### src/rtl/reset_seq_pkg.sv
`default_nettype none
// ============================================================================
// Module      : reset_seq_pkg
// Description : Shared types, default constants and helpers for the staged
//               reset sequencer (state encoding, counter sizing).
// Revision    : 1.0 - initial release
// ============================================================================
package reset_seq_pkg;

   localparam int DEF_NUM_DOMAINS  = 4;
   localparam int DEF_STAGE_DLY    = 16;
   localparam int DEF_LOCK_FILTER  = 8;
   localparam int DEF_SW_RST_MIN   = 32;
   localparam int DEF_LOCK_TIMEOUT = 65535;

   typedef enum logic [2:0] {
      WAIT_INIT = 3'd0,
      WAIT_LOCK = 3'd1,
      RELEASE   = 3'd2,
      RUN       = 3'd3,
      SW_HOLD   = 3'd4,
      SW_ACK    = 3'd5
   } state_e;

   // Width of a counter able to hold the largest of three terminal values.
   function automatic int cnt_width(input int a, input int b, input int c);
      int m;
      m = a;
      if (b > m) m = b;
      if (c > m) m = c;
      return $clog2(m + 1);
   endfunction

endpackage
`default_nettype wire

### src/rtl/reset_sequencer_lock_filter.sv
`default_nettype none
// ============================================================================
// Module      : lock_filter
// Description : 2-FF synchronizer followed by a saturating run-length filter.
//               lock_ok_o is high once FILTER_LEN consecutive synchronized
//               high samples have been seen and drops on the first low one.
// Revision    : 1.0 - initial release
// ============================================================================
module lock_filter
   import reset_seq_pkg::*;
#(
   parameter int FILTER_LEN = DEF_LOCK_FILTER
) (
   input  logic clk_i,
   input  logic rst_ni,
   input  logic async_i,
   output logic lock_ok_o
);

   localparam int CW = cnt_width(FILTER_LEN, 1, 1);

   logic          sync1_q;
   logic          sync2_q;
   logic [CW-1:0] cnt_q;
   logic [CW-1:0] cnt_d;

   // Bring the asynchronous lock indication into the clock domain.
   always_ff @(posedge clk_i or negedge rst_ni) begin
      if (!rst_ni) begin
         sync1_q <= 1'b0;
         sync2_q <= 1'b0;
      end else begin
         sync1_q <= async_i;
         sync2_q <= sync1_q;
      end
   end

   // Count consecutive high samples, saturating at FILTER_LEN; any low clears.
   always_comb begin
      cnt_d = cnt_q;
      if (!sync2_q) begin
         cnt_d = '0;
      end else if (cnt_q != CW'(FILTER_LEN)) begin
         cnt_d = cnt_q + CW'(1);
      end
   end

   // Run-length counter register.
   always_ff @(posedge clk_i or negedge rst_ni) begin
      if (!rst_ni) begin
         cnt_q <= '0;
      end else begin
         cnt_q <= cnt_d;
      end
   end

   // Gating with the live sample makes lock loss visible without extra delay.
   assign lock_ok_o = sync2_q && (cnt_q == CW'(FILTER_LEN));

endmodule
`default_nettype wire

### src/rtl/reset_sequencer.sv
`default_nettype none
// ============================================================================
// Module      : reset_sequencer
// Description : Staged multi-domain reset controller. Releases domains in
//               ascending order with STAGE_DLY spacing once init is done and
//               PLL lock is trusted, re-asserts everything on lock loss and
//               services per-domain soft resets over a four-phase REQ/ACK.
//               Optional macro RESET_SEQ_LOCK_TIMEOUT_EN adds a sticky
//               LOCK_TIMEOUT_ERR flag for an over-long wait for lock.
// Revision    : 1.0 - initial release
// ============================================================================
module reset_sequencer
   import reset_seq_pkg::*;
#(
   parameter int NUM_DOMAINS = DEF_NUM_DOMAINS,
   parameter int STAGE_DLY   = DEF_STAGE_DLY,
   parameter int LOCK_FILTER = DEF_LOCK_FILTER,
   parameter int SW_RST_MIN  = DEF_SW_RST_MIN
`ifdef RESET_SEQ_LOCK_TIMEOUT_EN
   ,
   parameter int LOCK_TIMEOUT = DEF_LOCK_TIMEOUT
`endif
) (
   input  logic                   CLK,
   input  logic                   EXT_RST_N,
   input  logic                   INIT_DONE,
   input  logic                   PLL_LOCK,
   input  logic [NUM_DOMAINS-1:0] SW_RST_REQ,
   output logic [NUM_DOMAINS-1:0] SW_RST_ACK,
   output logic [NUM_DOMAINS-1:0] DOMAIN_RESET_N,
   output logic                   ALL_READY
`ifdef RESET_SEQ_LOCK_TIMEOUT_EN
   ,
   output logic                   LOCK_TIMEOUT_ERR
`endif
);

   localparam int CNT_W = cnt_width(STAGE_DLY, SW_RST_MIN, LOCK_FILTER);
   localparam int IDX_W = (NUM_DOMAINS > 1) ? $clog2(NUM_DOMAINS) : 1;

   state_e                 state_q, state_d;
   logic [CNT_W-1:0]       cnt_q, cnt_d;
   logic [IDX_W-1:0]       idx_q, idx_d;
   logic [NUM_DOMAINS-1:0] dom_q, dom_d;
   logic [NUM_DOMAINS-1:0] ack_q, ack_d;
   logic                   ready_q, ready_d;
   logic                   init_sync1_q, init_sync2_q;
   logic                   lock_ok;
   logic                   lock_lost;
   logic [IDX_W-1:0]       req_idx;
   logic [NUM_DOMAINS-1:0] keep_mask;

   lock_filter #(
      .FILTER_LEN (LOCK_FILTER)
   ) u_lock_filter (
      .clk_i     (CLK),
      .rst_ni    (EXT_RST_N),
      .async_i   (PLL_LOCK),
      .lock_ok_o (lock_ok)
   );

   // Plain two-flop synchronizer for the init-complete status.
   always_ff @(posedge CLK or negedge EXT_RST_N) begin
      if (!EXT_RST_N) begin
         init_sync1_q <= 1'b0;
         init_sync2_q <= 1'b0;
      end else begin
         init_sync1_q <= INIT_DONE;
         init_sync2_q <= init_sync1_q;
      end
   end

   // Lowest pending request wins; keep_mask preserves the domains below it.
   always_comb begin
      req_idx = '0;
      for (int i = NUM_DOMAINS - 1; i >= 0; i--) begin
         if (SW_RST_REQ[i]) req_idx = IDX_W'(i);
      end
      keep_mask = '0;
      for (int i = 0; i < NUM_DOMAINS; i++) begin
         keep_mask[i] = (i < int'(req_idx));
      end
   end

   // Lock only matters once domains have started coming out of reset.
   assign lock_lost = !lock_ok &&
                      ((state_q == RELEASE) || (state_q == RUN) ||
                       (state_q == SW_HOLD) || (state_q == SW_ACK));

   // Next-state and output logic for the sequencing FSM.
   always_comb begin
      state_d = state_q;
      cnt_d   = cnt_q;
      idx_d   = idx_q;
      dom_d   = dom_q;
      ack_d   = ack_q;
      ready_d = ready_q;
      if (lock_lost) begin
         state_d = WAIT_LOCK;
         cnt_d   = '0;
         idx_d   = '0;
         dom_d   = '0;
         ack_d   = '0;
         ready_d = 1'b0;
      end else begin
         case (state_q)
            WAIT_INIT: begin
               if (init_sync2_q) state_d = WAIT_LOCK;
            end
            WAIT_LOCK: begin
               if (lock_ok) begin
                  state_d = RELEASE;
                  idx_d   = '0;
                  cnt_d   = '0;
               end
            end
            RELEASE: begin
               if (cnt_q == CNT_W'(STAGE_DLY - 1)) begin
                  dom_d[idx_q] = 1'b1;
                  cnt_d        = '0;
                  if (idx_q == IDX_W'(NUM_DOMAINS - 1)) begin
                     state_d = RUN;
                     ready_d = 1'b1;
                  end else begin
                     idx_d = idx_q + IDX_W'(1);
                  end
               end else begin
                  cnt_d = cnt_q + CNT_W'(1);
               end
            end
            RUN: begin
               if (|SW_RST_REQ) begin
                  idx_d   = req_idx;
                  dom_d   = dom_q & keep_mask;
                  ready_d = 1'b0;
                  cnt_d   = '0;
                  state_d = SW_HOLD;
               end
            end
            SW_HOLD: begin
               if (cnt_q == CNT_W'(SW_RST_MIN - 1)) begin
                  ack_d[idx_q] = 1'b1;
                  cnt_d        = '0;
                  state_d      = SW_ACK;
               end else begin
                  cnt_d = cnt_q + CNT_W'(1);
               end
            end
            SW_ACK: begin
               // Re-release restarts at the serviced domain, keeping idx_q.
               if (!SW_RST_REQ[idx_q]) begin
                  ack_d[idx_q] = 1'b0;
                  cnt_d        = '0;
                  state_d      = RELEASE;
               end
            end
            default: begin
               state_d = WAIT_INIT;
            end
         endcase
      end
   end

   // FSM, counter and output registers.
   always_ff @(posedge CLK or negedge EXT_RST_N) begin
      if (!EXT_RST_N) begin
         state_q <= WAIT_INIT;
         cnt_q   <= '0;
         idx_q   <= '0;
         dom_q   <= '0;
         ack_q   <= '0;
         ready_q <= 1'b0;
      end else begin
         state_q <= state_d;
         cnt_q   <= cnt_d;
         idx_q   <= idx_d;
         dom_q   <= dom_d;
         ack_q   <= ack_d;
         ready_q <= ready_d;
      end
   end

   assign DOMAIN_RESET_N = dom_q;
   assign SW_RST_ACK     = ack_q;
   assign ALL_READY      = ready_q;

`ifdef RESET_SEQ_LOCK_TIMEOUT_EN
   localparam int TO_W = $clog2(LOCK_TIMEOUT + 1);

   logic [TO_W-1:0] tmo_cnt_q, tmo_cnt_d;
   logic            tmo_err_q, tmo_err_d;

   // Count only while waiting for lock; the error flag is sticky.
   always_comb begin
      tmo_cnt_d = '0;
      if (state_q == WAIT_LOCK) begin
         if (tmo_cnt_q != TO_W'(LOCK_TIMEOUT)) begin
            tmo_cnt_d = tmo_cnt_q + TO_W'(1);
         end else begin
            tmo_cnt_d = tmo_cnt_q;
         end
      end
      tmo_err_d = tmo_err_q || (tmo_cnt_d == TO_W'(LOCK_TIMEOUT));
   end

   // Timeout counter and flag registers.
   always_ff @(posedge CLK or negedge EXT_RST_N) begin
      if (!EXT_RST_N) begin
         tmo_cnt_q <= '0;
         tmo_err_q <= 1'b0;
      end else begin
         tmo_cnt_q <= tmo_cnt_d;
         tmo_err_q <= tmo_err_d;
      end
   end

   assign LOCK_TIMEOUT_ERR = tmo_err_q;
`endif

endmodule
`default_nettype wire
### config.mk
export PLATFORM = ihp-sg13g2
export DESIGN_NAME = reset_sequencer
export DESIGN_NICKNAME = d
export VERILOG_FILES = /design/src/rtl/reset_seq_pkg.sv /design/src/rtl/reset_sequencer_lock_filter.sv /design/src/rtl/reset_sequencer.sv
export SDC_FILE = /design/constraint.sdc
export NUM_CORES = 1
export LEC_CHECK = 0
export ABC_AREA = 1
export BUFFER_PORTS_ARGS = -buffer_cell sg13g2_buf_4
export CAP_MARGIN = 30
export CORE_MARGIN = 24
export CORE_UTILIZATION = 25
export DETAILED_ROUTE_END_ITERATION = 7
export PLACE_DENSITY_LB_ADDON = 0.3
export RECOVER_POWER = 50
export SYNTH_ARGS = -nofsm -noshare
export SYNTH_HDL_FRONTEND = slang
export SYNTH_HIERARCHICAL = 1
export SYNTH_SLANG_ARGS = --single-unit
### constraint.sdc
create_clock -name CLK -period 2.4 [get_ports CLK]
set_clock_uncertainty 0.1 [all_clocks]
set_input_delay 0.48 -clock CLK [delete_from_list [all_inputs] [get_ports CLK]]
set_output_delay 0.48 -clock CLK [all_outputs]
set_load 0.01 [all_outputs]
* Yosys cells after proc, flatten, opt, wreduce, memory -nomap -nowiden
Cells that the tools add are included.
Operators by class: reduce and logical (&&, ||, !) cells 19, eq/ne operators 19, multiplexer cells 45, add/subtract/negate cells 3, bitwise operators 5, order comparisons 5
Operators by type and width (number):
- 2-to-1 mux 6 bit | 6
- 2-to-1 mux 4 bit | 8
- one-hot mux 6 bit (5 select lines) | 1
- 2-to-1 mux 3 bit | 8
- 2-to-1 mux 2 bit | 9
- one-hot mux 3 bit (6 select lines) | 1
- one-hot mux 4 bit (2 select lines) | 2
- != test 3 x 2 -> 1 bit, second input constant | 4
- != test 3 bit, second input constant | 4
- bitwise OR 4 bit | 2
- AND reduction 4 bit | 2
- AND reduction 7 bit | 1
- adder 6 x 1 -> 6 bit, second input constant | 1
- == test 3 x 2 -> 1 bit, second input constant | 2
- == test 3 bit, second input constant | 2
- == test 6 x 4 -> 1 bit, second input constant | 1
- == test 6 x 5 -> 1 bit, second input constant | 1
- 2-to-1 mux 1 bit | 6
- one-hot mux 2 bit (3 select lines) | 1
- AND reduction 3 bit | 2
- nonzero test 3 bit | 2
- nonzero test 6 bit | 1
- AND reduction 5 bit | 1
- adder 4 x 1 -> 4 bit, second input constant | 1
- other kinds (22) | 27
Storage, ports and cells: register bits after elaboration 28, input bits 8, logic and storage cells 107, output and inout bits 9

* Longest topological paths before layout
Gate-level depths: netlist (run 1).
depth in word-level cells 9, gate-level depth with buffers 11, gate-level depth less buffers 11

* Hierarchy
The synthesis (run 1) kept the hierarchy.
By module, submodules not included:
- reset_sequencer | seq. area each 1077.8 um^2, times used 1, area each 2589.1 um^2, cells each 210
- lock_filter | seq. area each 293.9 um^2, times used 1, area each 453.6 um^2, cells each 25

* Worst setup path before layout (run 1)
OpenSTA, ideal clock, no wires.
path type input-to-reg, from input port SW_RST_REQ[2], to register state_q[1], path buffers 0, stages on the path 9, arrival 0.998 ns, required time 2.180 ns, slack 1.183 ns, setup time 0.120 ns, cells stage by stage inv_1 -> nand2_1 -> nor2_1 -> a21oi_1 -> nand2_1 -> nor2b_1 -> nand2_1 -> nand2_1 -> nand2_1
Between the ends: longest elaborated chain between the ends 4, elaborated cells between the ends (all ways) 6, classes of those cells eq/ne: 2; mux: 2; reduce/logical: 2
Ends and longest elaborated chain:
- start: declaration | RTL line reset_sequencer.sv:28 | input logic [NUM_DOMAINS-1:0] SW_RST_REQ,
- binary-select mux 1 bit (select 2 bit) | RTL line reset_sequencer.sv:151 | if (!SW_RST_REQ[idx_q]) begin
- 2-to-1 mux 1 bit (not written as such) | RTL line reset_sequencer.sv:151
- != test 3 bit (no line)
- AND reduction 7 bit (no line) *
- end signal: assignment | RTL line reset_sequencer.sv:174 | state_q <= state_d;
- end: declaration | RTL line reset_sequencer.sv:41 | state_e state_q, state_d;
Every way passes the cells marked *; elsewhere a longest branch is shown, timed or not. The select of a mux whose other input is x is not followed. A chain may end at the register's enable or synchronous reset.

* Worst setup path in the final report (run 1)
from register u_lock_filter.cnt_q[0], to register ack_q[1], in the netlist SW_RST_ACK[1]
Between the ends: longest elaborated chain between the ends 6, elaborated cells between the ends (all ways) 9, classes of those cells eq/ne: 3; mux: 1; reduce/logical: 5
Ends and longest elaborated chain:
- start: declaration | RTL line reset_sequencer_lock_filter.sv:24 | logic [CW-1:0] cnt_q;
- start signal: assignment | RTL line reset_sequencer_lock_filter.sv:53 | cnt_q <= cnt_d;
- == test 4 bit * | RTL line reset_sequencer_lock_filter.sv:58 | assign lock_ok_o = sync2_q && (cnt_q == CW'(FILTER_LEN));
- logical AND 1 bit * | RTL line reset_sequencer_lock_filter.sv:58
- via lock_ok | RTL line reset_sequencer.sv:48 | logic lock_ok;
- logical NOT 1 bit * | RTL line reset_sequencer.sv:86 | assign lock_lost = !lock_ok &&
- logical AND 1 bit * | RTL line reset_sequencer.sv:86
- != test 3 bit (no line) (tied with other cells)
- AND reduction 3 bit (no line)
- end signal: assignment | RTL line reset_sequencer.sv:178 | ack_q <= ack_d;
- end: declaration | RTL line reset_sequencer.sv:45 | logic [NUM_DOMAINS-1:0] ack_q, ack_d;
The timed path passes the listed nets; every way through them passes the cells marked *.

==> impl_metrics.ini, run 1 <==
[drt]
drt_wl_total_microns = 5340
drc = 0
dr.pass1.iters = 4
drt-metal2-wl_microns = 2730
vias = 1491
final_antenna_net_count = 0
dr_wl_metal4_microns = 35
via_per_inst = 5.69
metal3RoutedLength_microns = 2570
post_drt_wl_per_cell_microns = 20.4
drt_iter0_drc = 28

[floorplan]
ios = 17
die_w_microns = 158
core_sq_mm = 0.0116
die-area_sq_mm = 0.0251
taps = 0
fp.dieH_microns = 158
row_count = 28
start_util_pct = 26.2

[timing]
setup_tns_ns = 0
slew_headroom_pct = 90.4
fmax_mhz = 651
hold_violations = 0
period_minus_slack_ns = 1.54
setup-violations-final = 0
rsz0062_at_grt = no
whs_ns = 0.0972
worstMarginPinSlew_ns = 0.240
period_share_pct = 64.0
slew_viol_final = 0
drv_fanout = 0

[clock_network]
h-tree-depth = 2
cts_root_buffer = buf_4
cts_made_buffers = 5
cts.sinks = 28
clk_pin_slew_ns = 0.05
ctsLongestPathBuffers = 2
clock_latency_ns = 0.19
cts_tree = done
cts_setup_buffers = 0
cts_hold_buf = 0
cts.repair.resized = 0

[global_route]
overflow = 0
antenna_found_initial = 0
track_usage_pct = 3.13
grt_max_degree = 9
grt_pass1_vias = 1554
grt_pass1_wl_microns = 8860

[pwr]
power_per_cell_area_mw_per_mm2 = 448
combPwrFrac_pct = 34.0
switching_power_uw = 465
sw_frac_of_total_pct = 30.8
clock_power_share_pct = 11.3
power_leakage_uw = 0.521
seqPwrFrac_pct = 54.7
internal_power_uw = 1050
ir_worst_vdd_v = 0.00517

[critical_path]
cp-end-kind = flip-flop
worstPathArrival_ns = 1.51
path_class = flip-flop to flip-flop
start_kind = flip-flop
cp_max_fo = 7
cp.required_ns = 2.38

[synth]
ys_dominant_reg_cell = dfrbpq_1
yosysSeqAreaShare_pct = 45.1
yosys.area.top_type = dfrbpq_1
synth_common_cells = 71 x nand2_1, 28 x dfrbpq_1, 26 x inv_1
ys_warn_count = 4
synth_nets = 243
ys_top_cells_by_area = dfrbpq_1 45%, nand2_1 17%, nand3_1 5.4%, a21oi_1 5.1%, nor2_1 5.0%
ys_ff_latch = 28
synth_cell_types = 21
syn_inst = 235
yosys.area.top_type_share_pct = 45.1
yosysMostFrequentCell = nand2_1
syn_area_sq_mm = 0.00304
syn_avg_cell_area_sq_um = 12.9

[cells_and_area]
finish.utilization_pct = 29.0
drive_gt1_share_pct = 14.5
diodes = 0
fin_nets = 272
layout-area-overhead-vs-synth_pct = 10.9

[job]
drv_cap = 0

[run_status]
status = finished, final reports clean

[placement]
dpl.hpwl_microns = 4250
numPortBuffers = 16
gp_congestion = 0.453

[min_path]
hp-class = flip-flop to flip-flop
==> kinds of logic (layout without fill, tap and decap cells) <==
kind of cell | after synthesis | count (layout) | synth area share, %
AO/OA/AOI/OAI | 27 | 27 | 8.11
XOR/XNOR | 3 | 3 | 1.43
buffers and inverters | 31 | 58 | 5.96
flip-flops | 28 | 28 | 45.1
AND/OR/NAND/NOR | 146 | 146 | 39.4
==> path summary, 6_finish.rpt <==
| path | start | to | slack [ns] | depth (start not counted) |
|---|---|---|---|---|
| worst max-delay path | u_lock_filter/cnt_q[0] | SW_RST_ACK[1] | 0.86 | 10 |
| min in group asynchronous | EXT_RST_N | u_lock_filter/sync1_q | 0.41 | 1 |
| worst min-delay path | u_lock_filter/sync1_q | u_lock_filter/sync2_q | 0.1 | 0 |
| max in group asynchronous | EXT_RST_N | cnt_q[3] | 1.28 | 3 |
| worst min register to register | u_lock_filter/sync1_q | u_lock_filter/sync2_q | 0.1 | 0 |
| worst max register to register | u_lock_filter/cnt_q[0] | SW_RST_ACK[1] | 0.86 | 10 |
==> per-layer routing <==
| layer | up-vias | GRT usage, % | share of wire [%] |
|---|---|---|---|
| Metal3 | 11 | 5.61 | 48 |
| Metal5 | - | 0 | 0 |
| Metal2 | 665 | 7.06 | 51 |
| Metal4 | 0 | 0 | 0.66 |
| Metal1 | 815 | - | - |
==> power by group through the flow <==
stage,Clock (uW),Sequential [uW],Combinational [uW]
3_5_place_dp,0,840,519
6_report,171,826,513
5_1_grt,200,840,587
3_3_place_gp,0,837,523
4_1_cts,185,830,523
2_1_floorplan,0,832,332
==> layout by cell type (no fill, tap or decap) <==
cell type / synthesis / routed
a21oi_1: 17 / 17
a22oi_1: 1 / 1
and2_1: 1 / 1
buf_1: 0 / 7
buf_4: 0 / 18
dfrbpq_1: 28 / 28
dlygate4sd2_1: 0 / 2
inv_1: 26 / 26
inv_2: 4 / 4
inv_4: 1 / 1
nand2_1: 71 / 72
nand2_2: 8 / 7
nand2b_1: 2 / 2
nand3_1: 18 / 18
nand3b_1: 1 / 1
nand4_1: 1 / 1
nor2_1: 21 / 22
nor2_2: 8 / 7
nor2b_1: 8 / 9
nor2b_2: 2 / 1
nor3_1: 5 / 5
o21ai_1: 9 / 9
xnor2_1: 1 / 1
xor2_1: 2 / 2
==> state kept, by name, indices dropped and copies added (netlist names) <==
name	count
ALL_READY	1
u_lock_filter/cnt_q	4
init_sync2_q	1
init_sync1_q	1
cnt_q	6
idx_q	2
state_q	3
SW_RST_ACK	4
u_lock_filter/sync1_q	1
u_lock_filter/sync2_q	1
DOMAIN_RESET_N	4
==> worst max-delay path, cell delays in order (launching register included) <==
cell	delay, ns
dfrbpq_1	0.21
nor2_2	0.06
nor2b_1	0.23
inv_1	0.19
nor2_1	0.08
nor2b_1	0.16
nor2_2	0.08
buf_1	0.13
nand2_2	0.07
nand2_1	0.06
nand2_1	0.04
==> metrics by stage <==
stage               setup slack, ns  cell area [sq um]  total power [uW]  std cells
global placement              0.920               3320              1360        257
detailed placement            0.933               3320              1360        257
CTS                           0.942               3390              1540        262
finish                        0.864               3370              1510        262
floorplan                      1.18               3040              1160        235
global route                  0.660               3370              1630        262
==> layout make-up <==
cell class	instances	area, sq um
Fill cell	829	8260
Multi-Input combinational cell	176	1480
Sequential cell	28	1370
Timing Repair Buffer	22	269
Inverter	31	181
Clock buffer	5	72.6
(Power assumes the default switching activity.)
==> run 2: changes to the inputs <==
==> constraint.sdc (replaced) <==
create_clock -name CLK -period 1.4 [get_ports CLK]
set_clock_uncertainty 0.1 [all_clocks]
set_input_delay 0.28 -clock CLK [delete_from_list [all_inputs] [get_ports CLK]]
set_output_delay 0.28 -clock CLK [all_outputs]
set_load 0.01 [all_outputs]
==> impl_metrics.ini, run 2 (synthesized netlist as in run 1, its figures left out) <==
[run_status]
status = finished, final reports clean

[drt]
drt_iter0_drc = 43
post_drt_wl_per_cell_microns = 20.3
drt_wl_total_microns = 5540
drc = 0
vias = 1512
via_per_inst = 5.54
dr.pass1.iters = 4
final_antenna_net_count = 0

[timing]
slew_viol_final = 0
fmax_mhz = 777
drv_fanout = 0
setup_tns_ns = 0
fin_ws_ns = 0.113
slew_headroom_pct = 90.1
setup-violations-final = 0
hold_violations = 0
period_minus_slack_ns = 1.29
worstMarginPinSlew_ns = 0.248
rsz0062_at_grt = no
period_share_pct = 92.0

[clock_network]
cts.sinks = 28
cts_made_buffers = 5
clock_latency_ns = 0.20
cts_tree = done
clk_pin_slew_ns = 0.05
ctsLongestPathBuffers = 2
cts_root_buffer = buf_4
cts_hold_buf = 0
h-tree-depth = 2

[cells_and_area]
layout_common_cells = 72 x nand2_1, 27 x dfrbpq_1, 25 x inv_1
final_common_cell = nand2_1
drive_gt1_share_pct = 16.1
fillerInstances = 823
layout-area-overhead-vs-synth_pct = 14.2
fin_cells = 273
largest_reg_flops = 6
regMostFlops = cnt_q
stdcell_area_sq_mm = 0.00347
multiInputGateArea_sq_mm = 0.00149
fin_nets = 283
diodes = 0
seq_area_sq_mm = 0.00137

[global_route]
grt_max_degree = 9
grt_pass1_wl_microns = 8760
overflow = 0
antenna_found_initial = 0
grt_pass1_vias = 1507
track_usage_pct = 3.15

[placement]
dpl.hpwl_microns = 4520
pre_cts_ws_ns = 0.0610
numPortBuffers = 16
placed_area_sq_mm = 0.00337
dp.cells = 264
gp_congestion = 0.445

[pwr]
power_leakage_uw = 0.516
ir_worst_vdd_v = 0.00848
power_per_cell_area_mw_per_mm2 = 759

[floorplan]
die_w_microns = 158
row_count = 28
start_util_pct = 26.2
core_sq_mm = 0.0116
die-area_sq_mm = 0.0251
fp.dieH_microns = 158
ios = 17
taps = 0

[critical_path]
worstPathCellList = nand2_1 -> nor2b_1 -> nand3_1 -> nor2_2 -> nor2b_1 -> nor2_2 -> buf_1 -> nand3_1 -> nand2_1
reg2reg_slack_ns = 0.11
path_class = flip-flop to flip-flop
cp.required_ns = 1.38
cp_max_fo = 8
worstPathArrival_ns = 1.27
cp-end-kind = flip-flop
critPathSlowestCell = dfrbpq_1
critPathMaxStageDelay_ns = 0.22
start_kind = flip-flop
critical_path_buf_inv_count = 1
path_delay_family = simple AND/OR/NAND/NOR gates

[min_path]
hp-class = flip-flop to flip-flop

[job]
drv_cap = 0
run 2: cell types whose count changed in the layout (fill, tap and decap cells not counted), sizes merged:
cell,change
buf,+11
run 2: metrics by stage:
step                      hold WS [ns]  util, %  power, uW
final                           0.0978     29.9       2640
after global routing             0.103     29.9       2820
after global placement          0.0840     29.0       2350
after floorplan                 0.0836        -       2000
after CTS                       0.0576     29.6       2650
after detailed placement        0.0848     29.0       2350
run 2: repair_timing:
action	in CTS	in global routing
resized for setup	0	3
setup endpoints to repair	0	18
setup buffers	0	4
run 2: area by class of cell:
cell class	count	share of cell area (%)
Inverter	31	5.27
Multi-Input combinational cell	176	42.9
Clock buffer	5	2.09
Timing Repair Buffer	33	10.2
Sequential cell	28	39.5
run 2: final timing paths:
check	startpoint	to	depth (start not counted)
setup / recovery	cnt_q[1]	SW_RST_ACK[0]	9
hold / removal	u_lock_filter/sync1_q	u_lock_filter/sync2_q	0
setup reg to reg	cnt_q[1]	SW_RST_ACK[0]	9
hold reg to reg	u_lock_filter/sync1_q	u_lock_filter/sync2_q	0
max in group asynchronous	EXT_RST_N	SW_RST_ACK[1]	2
min in group asynchronous	EXT_RST_N	cnt_q[5]	1
run 2: layer usage:
metal	vias to the layer above	wire length (microns)	part of all wire (%)	global-route usage [%]
Metal1	842	-	-	-
Metal2	653	2780	50	6.91
Metal3	17	2670	48	5.78
Metal4	0	85	1.5	0
Metal5	-	0	0	0
run 2: report_power, final:
part           total, uW  switching (uW)  internal (uW)
registers           1420             104           1310
logic                920             545            376
clock network        299             166            132
==> run 3: changes to the inputs <==
--- a/config.mk
+++ b/config.mk
@@ -6,7 +6,7 @@
 export NUM_CORES = 1
 export LEC_CHECK = 0
 export ABC_AREA = 1
-export BUFFER_PORTS_ARGS = -buffer_cell sg13g2_buf_4
+export BUFFER_PORTS_ARGS = -buffer_cell sg13g2_buf_2
 export CAP_MARGIN = 30
 export CORE_MARGIN = 24
 export CORE_UTILIZATION = 25
==> constraint.sdc (replaced) <==
create_clock -name CLK -period 1.4 [get_ports CLK]
set_clock_uncertainty 0.1 [all_clocks]
set_input_delay 0.07 -clock CLK [delete_from_list [all_inputs] [get_ports CLK]]
set_output_delay 0.07 -clock CLK [all_outputs]
set_load 0.01 [all_outputs]
==> impl_metrics.ini, run 3 (synthesized netlist as in run 1, its figures left out) <==
[floorplan]
taps = 0
core_sq_mm = 0.0116
fp.dieH_microns = 158
die-area_sq_mm = 0.0251
start_util_pct = 26.2
ios = 17
die_w_microns = 158
row_count = 28

[clock_network]
cts_root_buffer = buf_4
cts_made_buffers = 5
clk_pin_slew_ns = 0.05
clock_latency_ns = 0.20
cts.sinks = 28
h-tree-depth = 2
cts_tree = done
ctsLongestPathBuffers = 2

[critical_path]
path_class = flip-flop to flip-flop
worstPathArrival_ns = 1.26
cp.required_ns = 1.37
cp_max_fo = 7
cp-end-kind = flip-flop
start_kind = flip-flop

[cells_and_area]
layout-area-overhead-vs-synth_pct = 12.1
fillerInstances = 808
diodes = 0
largest_reg_flops = 6
final_common_cell = nand2_1
regMostFlops = cnt_q
drive_gt1_share_pct = 13.1
stdcell_area_sq_mm = 0.00341
seq_area_sq_mm = 0.00137
multiInputGateArea_sq_mm = 0.00149
layout_common_cells = 72 x nand2_1, 28 x dfrbpq_1, 25 x inv_1, 25 x buf_1, 21 x nor2_1
fin_nets = 285

[timing]
setup-violations-final = 0
period_share_pct = 91.5
slew_viol_final = 0
fin_ws_ns = 0.119
period_minus_slack_ns = 1.28
drv_fanout = 0
fmax_mhz = 781
setup_tns_ns = 0
slew_headroom_pct = 90.1
rsz0062_at_grt = no
hold_violations = 0
worstMarginPinSlew_ns = 0.249

[drt]
vias = 1528
drc = 0
via_per_inst = 5.56
post_drt_wl_per_cell_microns = 19.6
drt_wl_total_microns = 5380
dr.pass1.iters = 4
final_antenna_net_count = 0
drt_iter0_drc = 58

[pwr]
ir_worst_vdd_v = 0.00603
combPwrFrac_pct = 33.7
clock_power_share_pct = 11.5
sw_frac_of_total_pct = 31.5
power_per_cell_area_mw_per_mm2 = 753
switching_power_uw = 808
internal_power_uw = 1760
seqPwrFrac_pct = 54.8
power_leakage_uw = 0.521

[global_route]
grt_pass1_wl_microns = 8470
grt_max_degree = 9
overflow = 0
antenna_found_initial = 0
grt_pass1_vias = 1479
track_usage_pct = 3.04

[placement]
dpl.hpwl_microns = 4400
pre_cts_ws_ns = 0.0543
gp_congestion = 0.444
placed_area_sq_mm = 0.00328
numPortBuffers = 16

[run_status]
status = finished, final reports clean

[min_path]
hp-class = flip-flop to flip-flop

[job]
drv_cap = 0
## run 3: power groups by stage
stage | Clock, uW | Combinational [uW] | Sequential, uW
2_1_floorplan | 0 | 570 | 1430
3_3_place_gp | 0 | 875 | 1430
3_5_place_dp | 0 | 867 | 1430
4_1_cts | 305 | 877 | 1410
5_1_grt | 329 | 989 | 1430
6_report | 296 | 866 | 1410
## run 3: layout make-up
cell class | instances | area share (%)
Clock buffer | 5 | 2.13
Inverter | 31 | 5.37
Multi-Input combinational cell | 176 | 43.7
Timing Repair Buffer | 35 | 8.62
Sequential cell | 28 | 40.2
## run 3: per-layer routing
metal	up-vias	wire length (microns)	track usage (%)
Metal4	0	26	0
Metal1	841	-	-
Metal5	-	0	0
Metal3	9	2530	5.31
Metal2	678	2820	7.02
## run 3: path summary, 6_finish.rpt
check                                  startpoint      endpoint  slack, ns  cells past startpoint
max in group asynchronous               EXT_RST_N      idx_q[0]       0.45                      3
setup / recovery           u_lock_filter/cnt_q[0]    state_q[0]       0.12                      9
hold / removal                       init_sync1_q  init_sync2_q        0.1                      0
hold reg to reg                      init_sync1_q  init_sync2_q        0.1                      0
min in group asynchronous               EXT_RST_N  init_sync2_q       0.43                      2
setup reg to reg           u_lock_filter/cnt_q[0]    state_q[0]       0.12                      9
## run 3: worst max-delay path: stages, from the launching register on
cell and delay [ns]:
dfrbpq_1 0.22, nor2_2 0.06, nor2b_2 0.17, inv_2 0.10, nor2_1 0.10, nor2b_1 0.14, nor2_2 0.09, buf_1 0.09
nand3_1 0.04, nand2_1 0.06
## run 3: timing repair
action / CTS / global route
endpoints found under the setup margin: 0 / 17
gates resized for setup: 0 / 3
hold buffers: 3 / 0
endpoints found under the hold margin: 5 / 0
setup buffers: 0 / 3
## run 3: stage by stage
stage                     util (%)  cells  power [uW]  hold slack (ns)
after detailed placement      28.2    264        2300           0.0612
final                         29.3    275        2570           0.0985
after floorplan                  -    235        2000          0.00223
after CTS                     29.3    272        2600           0.0938
after global placement        28.2    264        2300           0.0618
after global routing          29.3    275        2750            0.106
